`src/rtl/alarm_ctrl.sv`:
```
// Alarm sequencer: detects the alarm minute edge and runs the IDLE/ARMED/RINGING/SNOOZE machine.
// Outputs are decoded from registered state and the ring tick counter.
module alarm_ctrl #(
  parameter int unsigned CLOCK_FREQUENCY  = 27_000_000,
  parameter int unsigned SNOOZE_MIN       = 5,
  parameter int unsigned RING_TIMEOUT_MIN = 10,
  parameter int unsigned MAX_SNOOZE       = 3
) (
  input  logic        i_clk,
  input  logic        i_rst_n,
  input  logic [19:0] i_time,
  input  logic [19:0] i_alarm_time,
  input  logic        i_alarm_en,
  input  logic        i_btn_snooze,
  input  logic        i_btn_stop,
  output logic [1:0]  o_alarm_state,
  output logic        o_ringing,
  output logic        o_snooze_active,
  output logic        o_buzzer
);

  localparam int unsigned TICK_W   = $clog2(CLOCK_FREQUENCY);
  localparam int unsigned MAX_MIN  = (RING_TIMEOUT_MIN > SNOOZE_MIN) ? RING_TIMEOUT_MIN : SNOOZE_MIN;
  localparam int unsigned SEC_W    = $clog2(MAX_MIN * 60 + 1);
  localparam int unsigned SNZ_W    = (MAX_SNOOZE > 0) ? $clog2(MAX_SNOOZE + 1) : 1;
  localparam int unsigned RING_SEC = RING_TIMEOUT_MIN * 60;
  localparam int unsigned SNZ_SEC  = SNOOZE_MIN * 60;

  typedef enum logic [1:0] {
    ST_IDLE    = 2'd0,
    ST_ARMED   = 2'd1,
    ST_RINGING = 2'd2,
    ST_SNOOZE  = 2'd3
  } state_e;

  state_e             state_q, state_d;
  logic [TICK_W-1:0]  tick_q, tick_d;
  logic [SEC_W-1:0]   sec_q, sec_d;
  logic [SNZ_W-1:0]   snooze_q, snooze_d;
  logic               match_q;

  logic match_now, trigger, tick_wrap, ring_done, snz_done, counting;
  logic unused_alarm_sec;

  // Seconds field of the alarm time is don't-care
  assign unused_alarm_sec = ^i_alarm_time[6:0];

  assign match_now = (i_time[19:7] == i_alarm_time[19:7]) && (i_time[6:0] == 7'd0);
  assign trigger   = match_now & ~match_q;
  assign tick_wrap = (tick_q == TICK_W'(CLOCK_FREQUENCY - 1));
  // Timeouts fire on the wrap that would bring sec_cnt up to the limit
  assign ring_done = tick_wrap && (sec_q == SEC_W'(RING_SEC - 1));
  assign snz_done  = tick_wrap && (sec_q == SEC_W'(SNZ_SEC - 1));

  always_ff @(posedge i_clk or negedge i_rst_n) begin
    if (!i_rst_n) begin
      state_q  <= ST_IDLE;
      tick_q   <= '0;
      sec_q    <= '0;
      snooze_q <= '0;
      match_q  <= 1'b1;
    end else begin
      state_q  <= state_d;
      tick_q   <= tick_d;
      sec_q    <= sec_d;
      snooze_q <= snooze_d;
      match_q  <= match_now;
    end
  end

  always_comb begin
    state_d  = state_q;
    snooze_d = snooze_q;
    tick_d   = '0;
    sec_d    = '0;
    counting = 1'b0;

    if (!i_alarm_en) begin
      state_d  = ST_IDLE;
      snooze_d = '0;
    end else begin
      case (state_q)
        ST_IDLE:  state_d = ST_ARMED;
        ST_ARMED: if (trigger) state_d = ST_RINGING;
        ST_RINGING: begin
          if (i_btn_stop) begin
            state_d = ST_ARMED;
          end else if (i_btn_snooze && (snooze_q < SNZ_W'(MAX_SNOOZE))) begin
            state_d  = ST_SNOOZE;
            snooze_d = snooze_q + SNZ_W'(1);
          end else if (ring_done) begin
            state_d = ST_ARMED;
          end
        end
        ST_SNOOZE: begin
          if (i_btn_stop) begin
            state_d = ST_ARMED;
          end else if (snz_done) begin
            state_d = ST_RINGING;
          end
        end
        default: state_d = ST_IDLE;
      endcase
    end

    if (state_d == ST_ARMED) snooze_d = '0;

    // Counters run only while staying in RINGING/SNOOZE; any entry restarts them
    counting = (state_d == state_q) && ((state_q == ST_RINGING) || (state_q == ST_SNOOZE));
    if (counting) begin
      if (tick_wrap) begin
        tick_d = '0;
        sec_d  = sec_q + SEC_W'(1);
      end else begin
        tick_d = tick_q + TICK_W'(1);
        sec_d  = sec_q;
      end
    end
  end

  assign o_alarm_state   = state_q;
  assign o_ringing       = (state_q == ST_RINGING);
  assign o_snooze_active = (state_q == ST_SNOOZE);
  assign o_buzzer        = (state_q == ST_RINGING) && (tick_q < TICK_W'(CLOCK_FREQUENCY / 2));

endmodule

```
`config.mk`:
```
export PLATFORM = ihp-sg13g2
export DESIGN_NAME = alarm_ctrl
export DESIGN_NICKNAME = d
export VERILOG_FILES = /design/src/rtl/alarm_ctrl.sv
export SDC_FILE = /design/constraint.sdc
export NUM_CORES = 1
export LEC_CHECK = 0
export BUFFER_PORTS_ARGS = -buffer_cell sg13g2_buf_2
export CELL_PAD_IN_SITES_DETAIL_PLACEMENT = 1
export CELL_PAD_IN_SITES_GLOBAL_PLACEMENT = 2
export CORE_MARGIN = 17
export CORE_UTILIZATION = 39
export DETAILED_ROUTE_END_ITERATION = 6
export PLACE_DENSITY_LB_ADDON = 0.2
export RECOVER_POWER = 50
export SETUP_SLACK_MARGIN = 0.5
export SLEW_MARGIN = 20
export SYNTH_ARGS = -nofsm -noshare
export SYNTH_HDL_FRONTEND = slang
export SYNTH_SLANG_ARGS = --single-unit
```
`constraint.sdc`:
```
create_clock -name i_clk -period 4 [get_ports i_clk]
set_input_delay 0.4 -clock i_clk [delete_from_list [all_inputs] [get_ports i_clk]]
set_output_delay 0.4 -clock i_clk [all_outputs]
set_load 0.005 [all_outputs]
```
==> run metrics, run 1 <==
Critical Path RT 4.11 ns; core area 0.0100 mm^2; Die Area 0.0187 mm^2; wire length on Metal4 approximately 22 um; complex-gate fraction of the synthesized area 0.0362; crit path launch type flip-flop; register area share after synthesis 0.476; pre-CTS WS 2.24 ns; Cell Count, Final, Fillers Out between 300 and 400; Avg Vias per Cell 5.87; ant diodes 0; largest area contributor in the netlist dfrbpq_1; number of synthesized register bits 40; WHS Endpoint tick_q[0]; synth unique cells 26; Crit Path Max Fanout 8; worst skew pair latency roughly 0.23 ns; fraction of layout cells with a size suffix above 1 0.168; setup ws final 2.27 ns; top cells by area, synth dfrbpq_1 (48%), xor2_1 (8.8%), nor2_1 (7.4%); placed cell area approximately 0.0045 mm^2; max-fanout violation count 0; Tot GR Track Use 0.0617; Post-Syn Area 0.00412 mm^2; Post-Syn Instances 249; Detail Route Antenna Nets 0; arrival time worst endpoint 1.84 ns; # DRC 0; Worst-Margin Slew 0.321 ns; Die W 137 um; main combinational cell family by area after synthesis simple AND/OR/NAND/NOR gates; final worst path period share 0.433; vias post-DR 1,783; Power Density 160 mW/mm^2; Hold Crit Start tick_q[0]; Slew headroom 0.872; worst-path cell chain nand4_1, nor4_2, and4_1, a21oi_2, nand3_1, buf_1, nor2_1; total global routing overflow 0; # rows 26; simple-gate portion of the synthesized area 0.306; clk sinks 40; Synth Area per Inst 16.5 um^2; cts hold-fix bufs 0; initial core utilization 0.410; static leakage 328 nW; Net count, final 351; ys flop type dfrbpq_1; DRT Pass-1 Iters 4; CP top delay family simple AND/OR/NAND/NOR gates; post-synth top area share 0.476; setup TNS 0 ns; final instance area approximately 0.0046 mm^2; XOR/XNOR Fraction of Synth Area 0.155; Final min period 1.73 ns; Metal3 routed WL 3.76 mm; total wire length 7.71 mm; Worst Path Buf+Inv 1; R2R Path End tick_q[10]; flop2flop setup slack 2.27 ns; gpl congestion between 0.5 and 0.6; CTS root buf buf_4; max_cap viols 0; number of global-route vias before repair 2,027; drt wl/cell between 20 and 30 um; number of well taps 0; CP peak stage delay 0.29 ns; wire length on Metal2 3.92 mm; mux cell area share after synthesis 0; RSZ-0062 raised after global routing false; Clk pin slew, worst setup/hold paths 0.04 ns; Crit Path Class reg2reg; dpl cells 295; FILL cells roughly 700; largest net degree at the start of global routing 9; CTS tree built; worst reg2reg path depth 7; # IOs 50; DIE HEIGHT roughly 140 um; pins over their slew limit 0; number of antenna violations at the first check in global routing 0; Reg2Reg Launch Point tick_q[10]; post_cts resized 0; Min-Delay Path Depth 1; initial DRC count 91; FMAX 577 MHz; H-tree depth 3; clk_skew 0.00592 ns; post-DP HPWL 6.05 mm; worst min path class reg2reg; Inserted Clock Buffers 9; Slowest-stage cell, CP and4_1; Hold Vio Cnt, Final 0; postcts setup bufs 0; first-pass GRT wire length 12.5 mm; Buffers on Ports between 40 and 50; run status finished, final reports clean; P&R area growth vs syn 12.0%; syn nets slightly below 300; Yosys Warn Count 1; maximum vdd drop 1.66 mV; CTS max path bufs 2; critical path endpoint category flip-flop; # setup viols final 0; hold slack 0.327 ns
## how the worst max path moves through the flow
stage,start,endpoint,slack [ns],cells after the start
after global placement,tick_q[10],tick_q[16],2.28,7
after CTS,tick_q[10],tick_q[10],2.23,7
after detailed placement,tick_q[10],tick_q[10],2.24,7
after global routing,tick_q[10],tick_q[10],2.12,7
final,tick_q[10],tick_q[10],2.27,7
after floorplan,tick_q[10],sec_q[9],2.72,6
## power breakdown
group / total [mW] / internal [mW] / switching (mW)
registers: 0.538 / 0.538 / 0.000537
clock network: 0.172 / 0.0824 / 0.0896
logic: 0.0280 / 0.0151 / 0.0129
total: 0.739 / 0.635 / 0.103
## cell usage in the layout, fill, tap and decap left out
cell / synthesis / final
xnor2_1: 19 / 19
nand4_1: 7 / 7
nand3b_1: 2 / 2
xor2_1: 25 / 25
and3_1: 2 / 2
nor3_1: 9 / 9
buf_2: 2 / 37
or2_1: 3 / 3
inv_1: 8 / 8
dfrbpq_1: 40 / 40
a21oi_2: 1 / 1
a21oi_1: 9 / 9
nand2_2: 1 / 1
nand3_1: 19 / 19
nor2b_1: 3 / 3
a21o_1: 2 / 2
nand2b_1: 5 / 5
and2_1: 8 / 8
nand2_1: 19 / 19
buf_4: 0 / 9
or3_1: 1 / 1
nor4_1: 8 / 8
and4_1: 6 / 6
buf_1: 0 / 13
nor4_2: 3 / 3
nor2_1: 42 / 42
o21ai_1: 3 / 3
## cell usage after synthesis, types with 2 or more instances
master,number
nand4_1,7
nand3_1,19
nand2_1,19
buf_2,2
nor4_2,3
buf_8,2
a21o_1,2
a21oi_1,9
xnor2_1,19
and2_1,8
nor2b_1,3
dfrbpq_1,40
or2_1,3
inv_1,8
nand2b_1,5
and3_1,2
o21ai_1,3
xor2_1,25
and4_1,6
nand3b_1,2
nor4_1,8
nor2_1,42
nor3_1,9
## worst register-to-register path: stages, from the launching register on
cell      delay [ns]
dfrbpq_1        0.23
nand4_1         0.27
nor4_2          0.28
and4_1          0.29
a21oi_2         0.13
nand3_1         0.14
buf_1           0.20
nor2_1          0.08
## cell type report
cell class	instances	area, um^2	area share
Multi-Input combinational cell	197	2050	0.444
Sequential cell	40	1960	0.425
Timing Repair Buffer	50	430	0.0933
Clock buffer	9	131	0.0283
Inverter	8	43.5	0.00945
## routing by layer
layer   part of all wire  GRT usage  vias up
Metal5                 0          0        -
Metal3              0.49      0.104        8
Metal4            0.0029          0        0
Metal2              0.51      0.147      792
Metal1                 -          -      983
## metrics by stage
stage,util,power [mW]
detailed placement,0.447,0.574
global placement,0.447,0.573
floorplan,-,0.553
global route,0.459,0.763
CTS,0.460,0.746
finish,0.459,0.739
## flip-flops by register name (all words and copies together) (netlist names)
signal / count
tick_q: 25
sec_q: 10
o_alarm_state: 2
snooze_q: 2
match_q: 1
## cell families after synthesis
kind of cell / after synthesis
AO/OA/AOI/OAI: 15
XOR/XNOR: 44
buffers and inverters: 12
flip-flops: 40
AND/OR/NAND/NOR: 138
No activity file was read; power rests on OpenSTA's default activity.
==> run 2: changes to the inputs <==
--- a/config.mk
+++ b/config.mk
@@ -9,7 +9,7 @@
 export CELL_PAD_IN_SITES_DETAIL_PLACEMENT = 1
 export CELL_PAD_IN_SITES_GLOBAL_PLACEMENT = 2
 export CORE_MARGIN = 17
-export CORE_UTILIZATION = 39
+export CORE_UTILIZATION = 36
 export DETAILED_ROUTE_END_ITERATION = 6
 export PLACE_DENSITY_LB_ADDON = 0.2
 export RECOVER_POWER = 50
==> constraint.sdc (replaced) <==
create_clock -name i_clk -period 1.7 [get_ports i_clk]
set_input_delay 0.17 -clock i_clk [delete_from_list [all_inputs] [get_ports i_clk]]
set_output_delay 0.17 -clock i_clk [all_outputs]
set_load 0.005 [all_outputs]
==> run metrics, run 2 (synthesis results as in run 1) <==
run status finished, final reports clean; WP depth 8 (+1); setup TNS 0 ns (unchanged); H-tree depth 3 (unchanged); largest net degree at the start of global routing 9 (unchanged); FMAX 709 MHz; P&R area growth vs syn 20.9%; Crit Path Class reg2out; Final min period 1.41 ns; pins over their slew limit 0 (unchanged); total wire length 8.02 mm (+4.0%); max reg flops 25 (unchanged); Slew headroom 0.898 (+0.0257); initial core utilization 0.378 (-0.0312); Sequential Area 0.00197 mm^2 (+0.74%); R2R Path End sec_q[5]; first-pass GRT wire length 13.1 mm (+4.6%); Clk pin slew, worst setup/hold paths 0.04 ns (about the same); # rows 27 (+3.8%); Min-Delay Path Depth 3 (+2); fraction of layout cells with a size suffix above 1 0.257 (+0.0897); WHS Endpoint o_alarm_state[0]; hold slack 0.107 ns (-0.220 ns); Worst Path Buf+Inv 2 (+1); top flop regs tick_q: 25 flops, sec_q: 10 flops; DIE HEIGHT 141 um (+3.1%); clk sinks 40 (unchanged); static leakage 352 nW (+7.5%); critical path endpoint category output port; Buffers on Ports 42 (unchanged); Tot GR Track Use 0.0591 (-0.00257); worst reg2reg path depth 8 (+1); Die W 141 um (+3.1%); number of well taps 0 (unchanged); most numerous cell on the critical path a21oi_2; most common cell after layout, fill and taps aside buf_2; post-DP HPWL 6.10 mm (+0.82%); Crit Path Max Fanout 2 (-6); CP top delay family simple AND/OR/NAND/NOR gates; Hold Vio Cnt, Final 0 (unchanged); clk_skew 0.00668 ns (+0.000755 ns); max-fanout violation count 0 (unchanged); area of the multi-input gates 0.00212 mm^2 (+3.5%); CTS root buf buf_4; Hold Crit Start i_alarm_en; # setup viols final 0 (unchanged); core area 0.0109 mm^2 (+8.2%); Inserted Clock Buffers 9 (unchanged); CTS tree built; most frequent cells in the layout buf_2 (46), nor2_1 (36), dfrbpq_1 (32); worst skew pair latency 0.23 ns (about the same); maximum vdd drop 5.08 mV (+210%); CP peak stage delay 0.19 ns (-0.10 ns); Net count, final 374 (+6.6%); Reg2Reg Launch Point tick_q[10]; # DRC 0 (unchanged); drt wl/cell 24.0 um (-5.3%); initial DRC count 118 (+30%); crit path launch type flip-flop; max_cap viols 0 (unchanged); Worst-Margin Slew 0.256 ns (-0.0645 ns); Detail Route Antenna Nets 0 (unchanged); gpl congestion 0.568 (-3.2%); CTS max path bufs 2 (unchanged); final worst path period share 0.829; Die Area 0.0199 mm^2 (+6.2%); worst min path class in2reg; vias post-DR 1,871 (+4.9%); FILL cells 787 (+12%); ant diodes 0 (unchanged); Power Density 362 mW/mm^2 (+130%); flop2flop setup slack 0.33 ns (-1.94 ns); DRT Pass-1 Iters 4 (unchanged); number of global-route vias before repair 2,119 (+4.5%); Avg Vias per Cell 5.60 (-4.5%); # IOs 50 (unchanged); total global routing overflow 0 (unchanged); Slowest-stage cell, CP dfrbpq_2; RSZ-0062 raised after global routing true; arrival time worst endpoint 1.24 ns (-0.60 ns); Critical Path RT 1.53 ns (-2.58 ns); number of antenna violations at the first check in global routing 0 (unchanged); largest register by flop count tick_q; worst-path cell chain nand4_1, buf_1, or3_1, a21oi_2, o21ai_1, a21oi_2, nor3_2, buf_2
run 2: cell count changes in the layout (fill, tap and decap cells not counted), moves of 6 or more:
cell      previous run  this run
dfrbpq_1            40        32
buf_2               37        46
buf_1               13        29
dfrbpq_2             0         8
nor2_1              42        36
nor2_2               0         6
run 2: how the worst max path moves through the flow:
stage                          start          to  slack, ns
after floorplan            tick_q[1]  tick_q[24]       0.48
final                     tick_q[10]    o_buzzer       0.29
after detailed placement   tick_q[6]  tick_q[10]       0.21
after global placement     tick_q[6]  tick_q[19]       0.24
after CTS                 tick_q[10]    o_buzzer       0.29
after global routing      tick_q[10]    o_buzzer       0.17
run 2: routing by layer:
| metal | track usage | routed length [um] | vias to the layer above |
|---|---|---|---|
| Metal3 | 0.0922 | 3560 | 4 |
| Metal5 | 0 | 0 | - |
| Metal4 | 0 | 13 | 0 |
| Metal2 | 0.151 | 4450 | 826 |
| Metal1 | - | - | 1041 |
run 2: repair_timing:
| item | CTS | global route |
|---|---|---|
| pin swaps | 13 | 2 |
| gates resized for setup | 13 | 2 |
| hold buffers | 0 | 0 |
| hold endpoints to repair | 0 | 0 |
| setup buffers | 16 | 1 |
| setup endpoints to repair | 40 | 40 |
run 2: power breakdown:
group	internal [mW]	switching [mW]
registers	1.27	0.00123
clock network	0.240	0.227
logic	0.0363	0.0302
total	1.54	0.258
run 2: layout make-up:
| class | count | area share |
|---|---|---|
| inverter | 8 | 0.00875 |
| clock buffer | 16 | 0.0365 |
| timing repair buffer | 73 | 0.132 |
| sequential | 40 | 0.397 |
| multi-input combinational | 197 | 0.426 |
run 2: worst register-to-register path, stage delays in order, from the launching register on:
cell and delay [ns]:
dfrbpq_2 0.19, nand4_1 0.16, buf_1 0.14, nor4_2 0.15, and4_1 0.22, buf_1 0.12
nand3_1 0.11, xor2_1 0.11, nor2_1 0.06
run 2: through the flow:
step | setup WS [ns] | cells | cell area [um^2] | total power, mW | utilization
after floorplan | 0.484 | 249 | 4140 | 1.30 | -
after global placement | 0.243 | 301 | 4580 | 1.35 | 0.421
after detailed placement | 0.209 | 301 | 4580 | 1.35 | 0.421
after CTS | 0.294 | 333 | 4960 | 1.82 | 0.456
after global routing | 0.173 | 334 | 4980 | 1.87 | 0.458
final | 0.290 | 334 | 4980 | 1.80 | 0.458
==> run 3: changes to the inputs <==
==> constraint.sdc (replaced) <==
create_clock -name i_clk -period 1.4 [get_ports i_clk]
set_input_delay 0.14 -clock i_clk [delete_from_list [all_inputs] [get_ports i_clk]]
set_output_delay 0.14 -clock i_clk [all_outputs]
set_load 0.005 [all_outputs]
==> run metrics, run 3 (synthesis results as in run 1) <==
run status finished, final reports clean; Tot GR Track Use 0.0613 (+0.00214); maximum vdd drop 4.65 mV (-8.4%); max reg flops 25 (unchanged); first-pass GRT wire length 13.7 mm (+4.2%); Critical Path RT 1.26 ns (-0.27 ns); total global routing overflow 0 (unchanged); post-DP HPWL 6.37 mm (+4.5%); most frequent cells in the layout buf_2 (51), buf_1 (48), nor2_1 (28), dfrbpq_1 (28), xor2_1 (25); top flop regs tick_q: 25 flops, sec_q: 10 flops; Power Total 2.21 mW (+22%); FMAX 717 MHz; Clk pin slew, worst setup/hold paths 0.05 ns (about the same); Cell Count, Final, Fillers Out 362 (+8.4%); Slew headroom 0.904 (+0.00667); initial core utilization 0.378 (unchanged); critical path endpoint category output port; number of global-route vias before repair 2,182 (+3.0%); RSZ-0062 raised after global routing true; core area 0.0109 mm^2 (unchanged); FILL cells 746 (-5.2%); CTS max path bufs 2 (unchanged); # IOs 50 (unchanged); # setup viols final 0 (unchanged); largest register by flop count tick_q; pins over their slew limit 0 (unchanged); gpl congestion 0.582 (+2.5%); worst min path class in2reg; pre-CTS WS 0.00185 ns (-0.207 ns); Die W 141 um (unchanged); Buffers on Ports 42 (unchanged); Crit Path Max Fanout 2 (unchanged); dpl cells 326 (+8.3%); DRT Pass-1 Iters 4 (unchanged); setup ws final 0.00576 ns (-0.284 ns); Die Area 0.0199 mm^2 (unchanged); total wire length 8.33 mm (+3.9%); cts hold-fix bufs 0 (unchanged); max-fanout violation count 0 (unchanged); Crit Path Class reg2out; Worst-Margin Slew 0.240 ns (-0.0167 ns); P&R area growth vs syn 29.9%; fraction of layout cells with a size suffix above 1 0.315 (+0.0574); final worst path period share 0.996; number of antenna violations at the first check in global routing 0 (unchanged); Power Density 413 mW/mm^2 (+14%); worst-path cell chain nand4_1, buf_1, or3_1, buf_2, a21oi_2, o21ai_1, a21oi_2, nor3_2, buf_2; H-tree depth 3 (unchanged); Detail Route Antenna Nets 0 (unchanged); arrival time worst endpoint 1.25 ns (about the same); number of well taps 0 (unchanged); Net count, final 402 (+7.5%); worst skew pair latency 0.23 ns (about the same); largest net degree at the start of global routing 9 (unchanged); clk_skew 0.00804 ns (+0.00136 ns); hold slack 0.0785 ns (-0.0280 ns); most common cell after layout, fill and taps aside buf_2; Hold Vio Cnt, Final 0 (unchanged); # DRC 0 (unchanged); CP peak stage delay 0.19 ns (about the same); Inserted Clock Buffers 9 (unchanged); clk sinks 40 (unchanged); crit path launch type flip-flop; CTS root buf buf_4; Final min period 1.39 ns; CTS tree built; vias post-DR 1,994 (+6.6%); Avg Vias per Cell 5.51 (-1.7%); DIE HEIGHT 141 um (unchanged); # rows 27 (unchanged); initial DRC count 88 (-25%); drt wl/cell 23.0 um (-4.2%); ant diodes 0 (unchanged); Slowest-stage cell, CP dfrbpq_2; static leakage 339 nW (-3.9%); max_cap viols 0 (unchanged)
[run 3: changes by cell type in the layout (fill, tap and decap cells not counted), sizes merged]
cell,previous run,this run
buf,89,117
[run 3: where the power goes]
part           total [mW]  internal [mW]  switching (mW)
Sequential           1.54           1.54        0.000733
Combinational      0.0920         0.0519          0.0400
Clock               0.576          0.292           0.284
[run 3: metrics by stage]
stage          utilization  TNS [ns]  cell area (um^2)
4_1_cts              0.478   -0.0400              5190
5_1_grt              0.492     -1.43              5350
2_1_floorplan            -         0              4200
3_5_place_dp         0.444         0              4830
3_3_place_gp         0.444         0              4830
6_report             0.492         0              5350
[run 3: layout make-up]
type	count	area, um^2	share of cell area
Clock buffer	16	181	0.0339
Timing Repair Buffer	101	958	0.179
Sequential cell	40	1980	0.371
Multi-Input combinational cell	197	2180	0.408
Inverter	8	45.4	0.00848
[run 3: critical path, delay by kind of cell (launching register included)]
family,cells,cell delay [ns]
buf+inv,3,0.26
simple gates,3,0.33
flops,1,0.19
compound gates,3,0.24
[run 3: path summary, 6_finish.rpt]
kind                                 start          endpoint  slack, ns  cells after the start
worst max-delay path            tick_q[12]          o_buzzer      0.006                      9
worst min-delay path            i_alarm_en  o_alarm_state[0]       0.08                      3
worst max register to register  tick_q[12]          sec_q[5]       0.07                      8
max in group asynchronous          i_rst_n        tick_q[15]       0.63                      3
min in group asynchronous          i_rst_n           match_q       0.23                      1
worst min register to register   tick_q[0]         tick_q[0]       0.30                      1
[run 3: layer usage]
layer,GRT usage,vias up,routed length (um)
Metal4,0,0,15
Metal5,0,-,0
Metal1,-,1103,-
Metal3,0.0924,6,3570
Metal2,0.161,885,4740
[run 3: timing repair]
item                                    CTS  global route
endpoints found under the setup margin   42            42
pin swaps                                10             9
setup buffers                            15             5
gates cloned                              0             0
resized for setup                        14            19
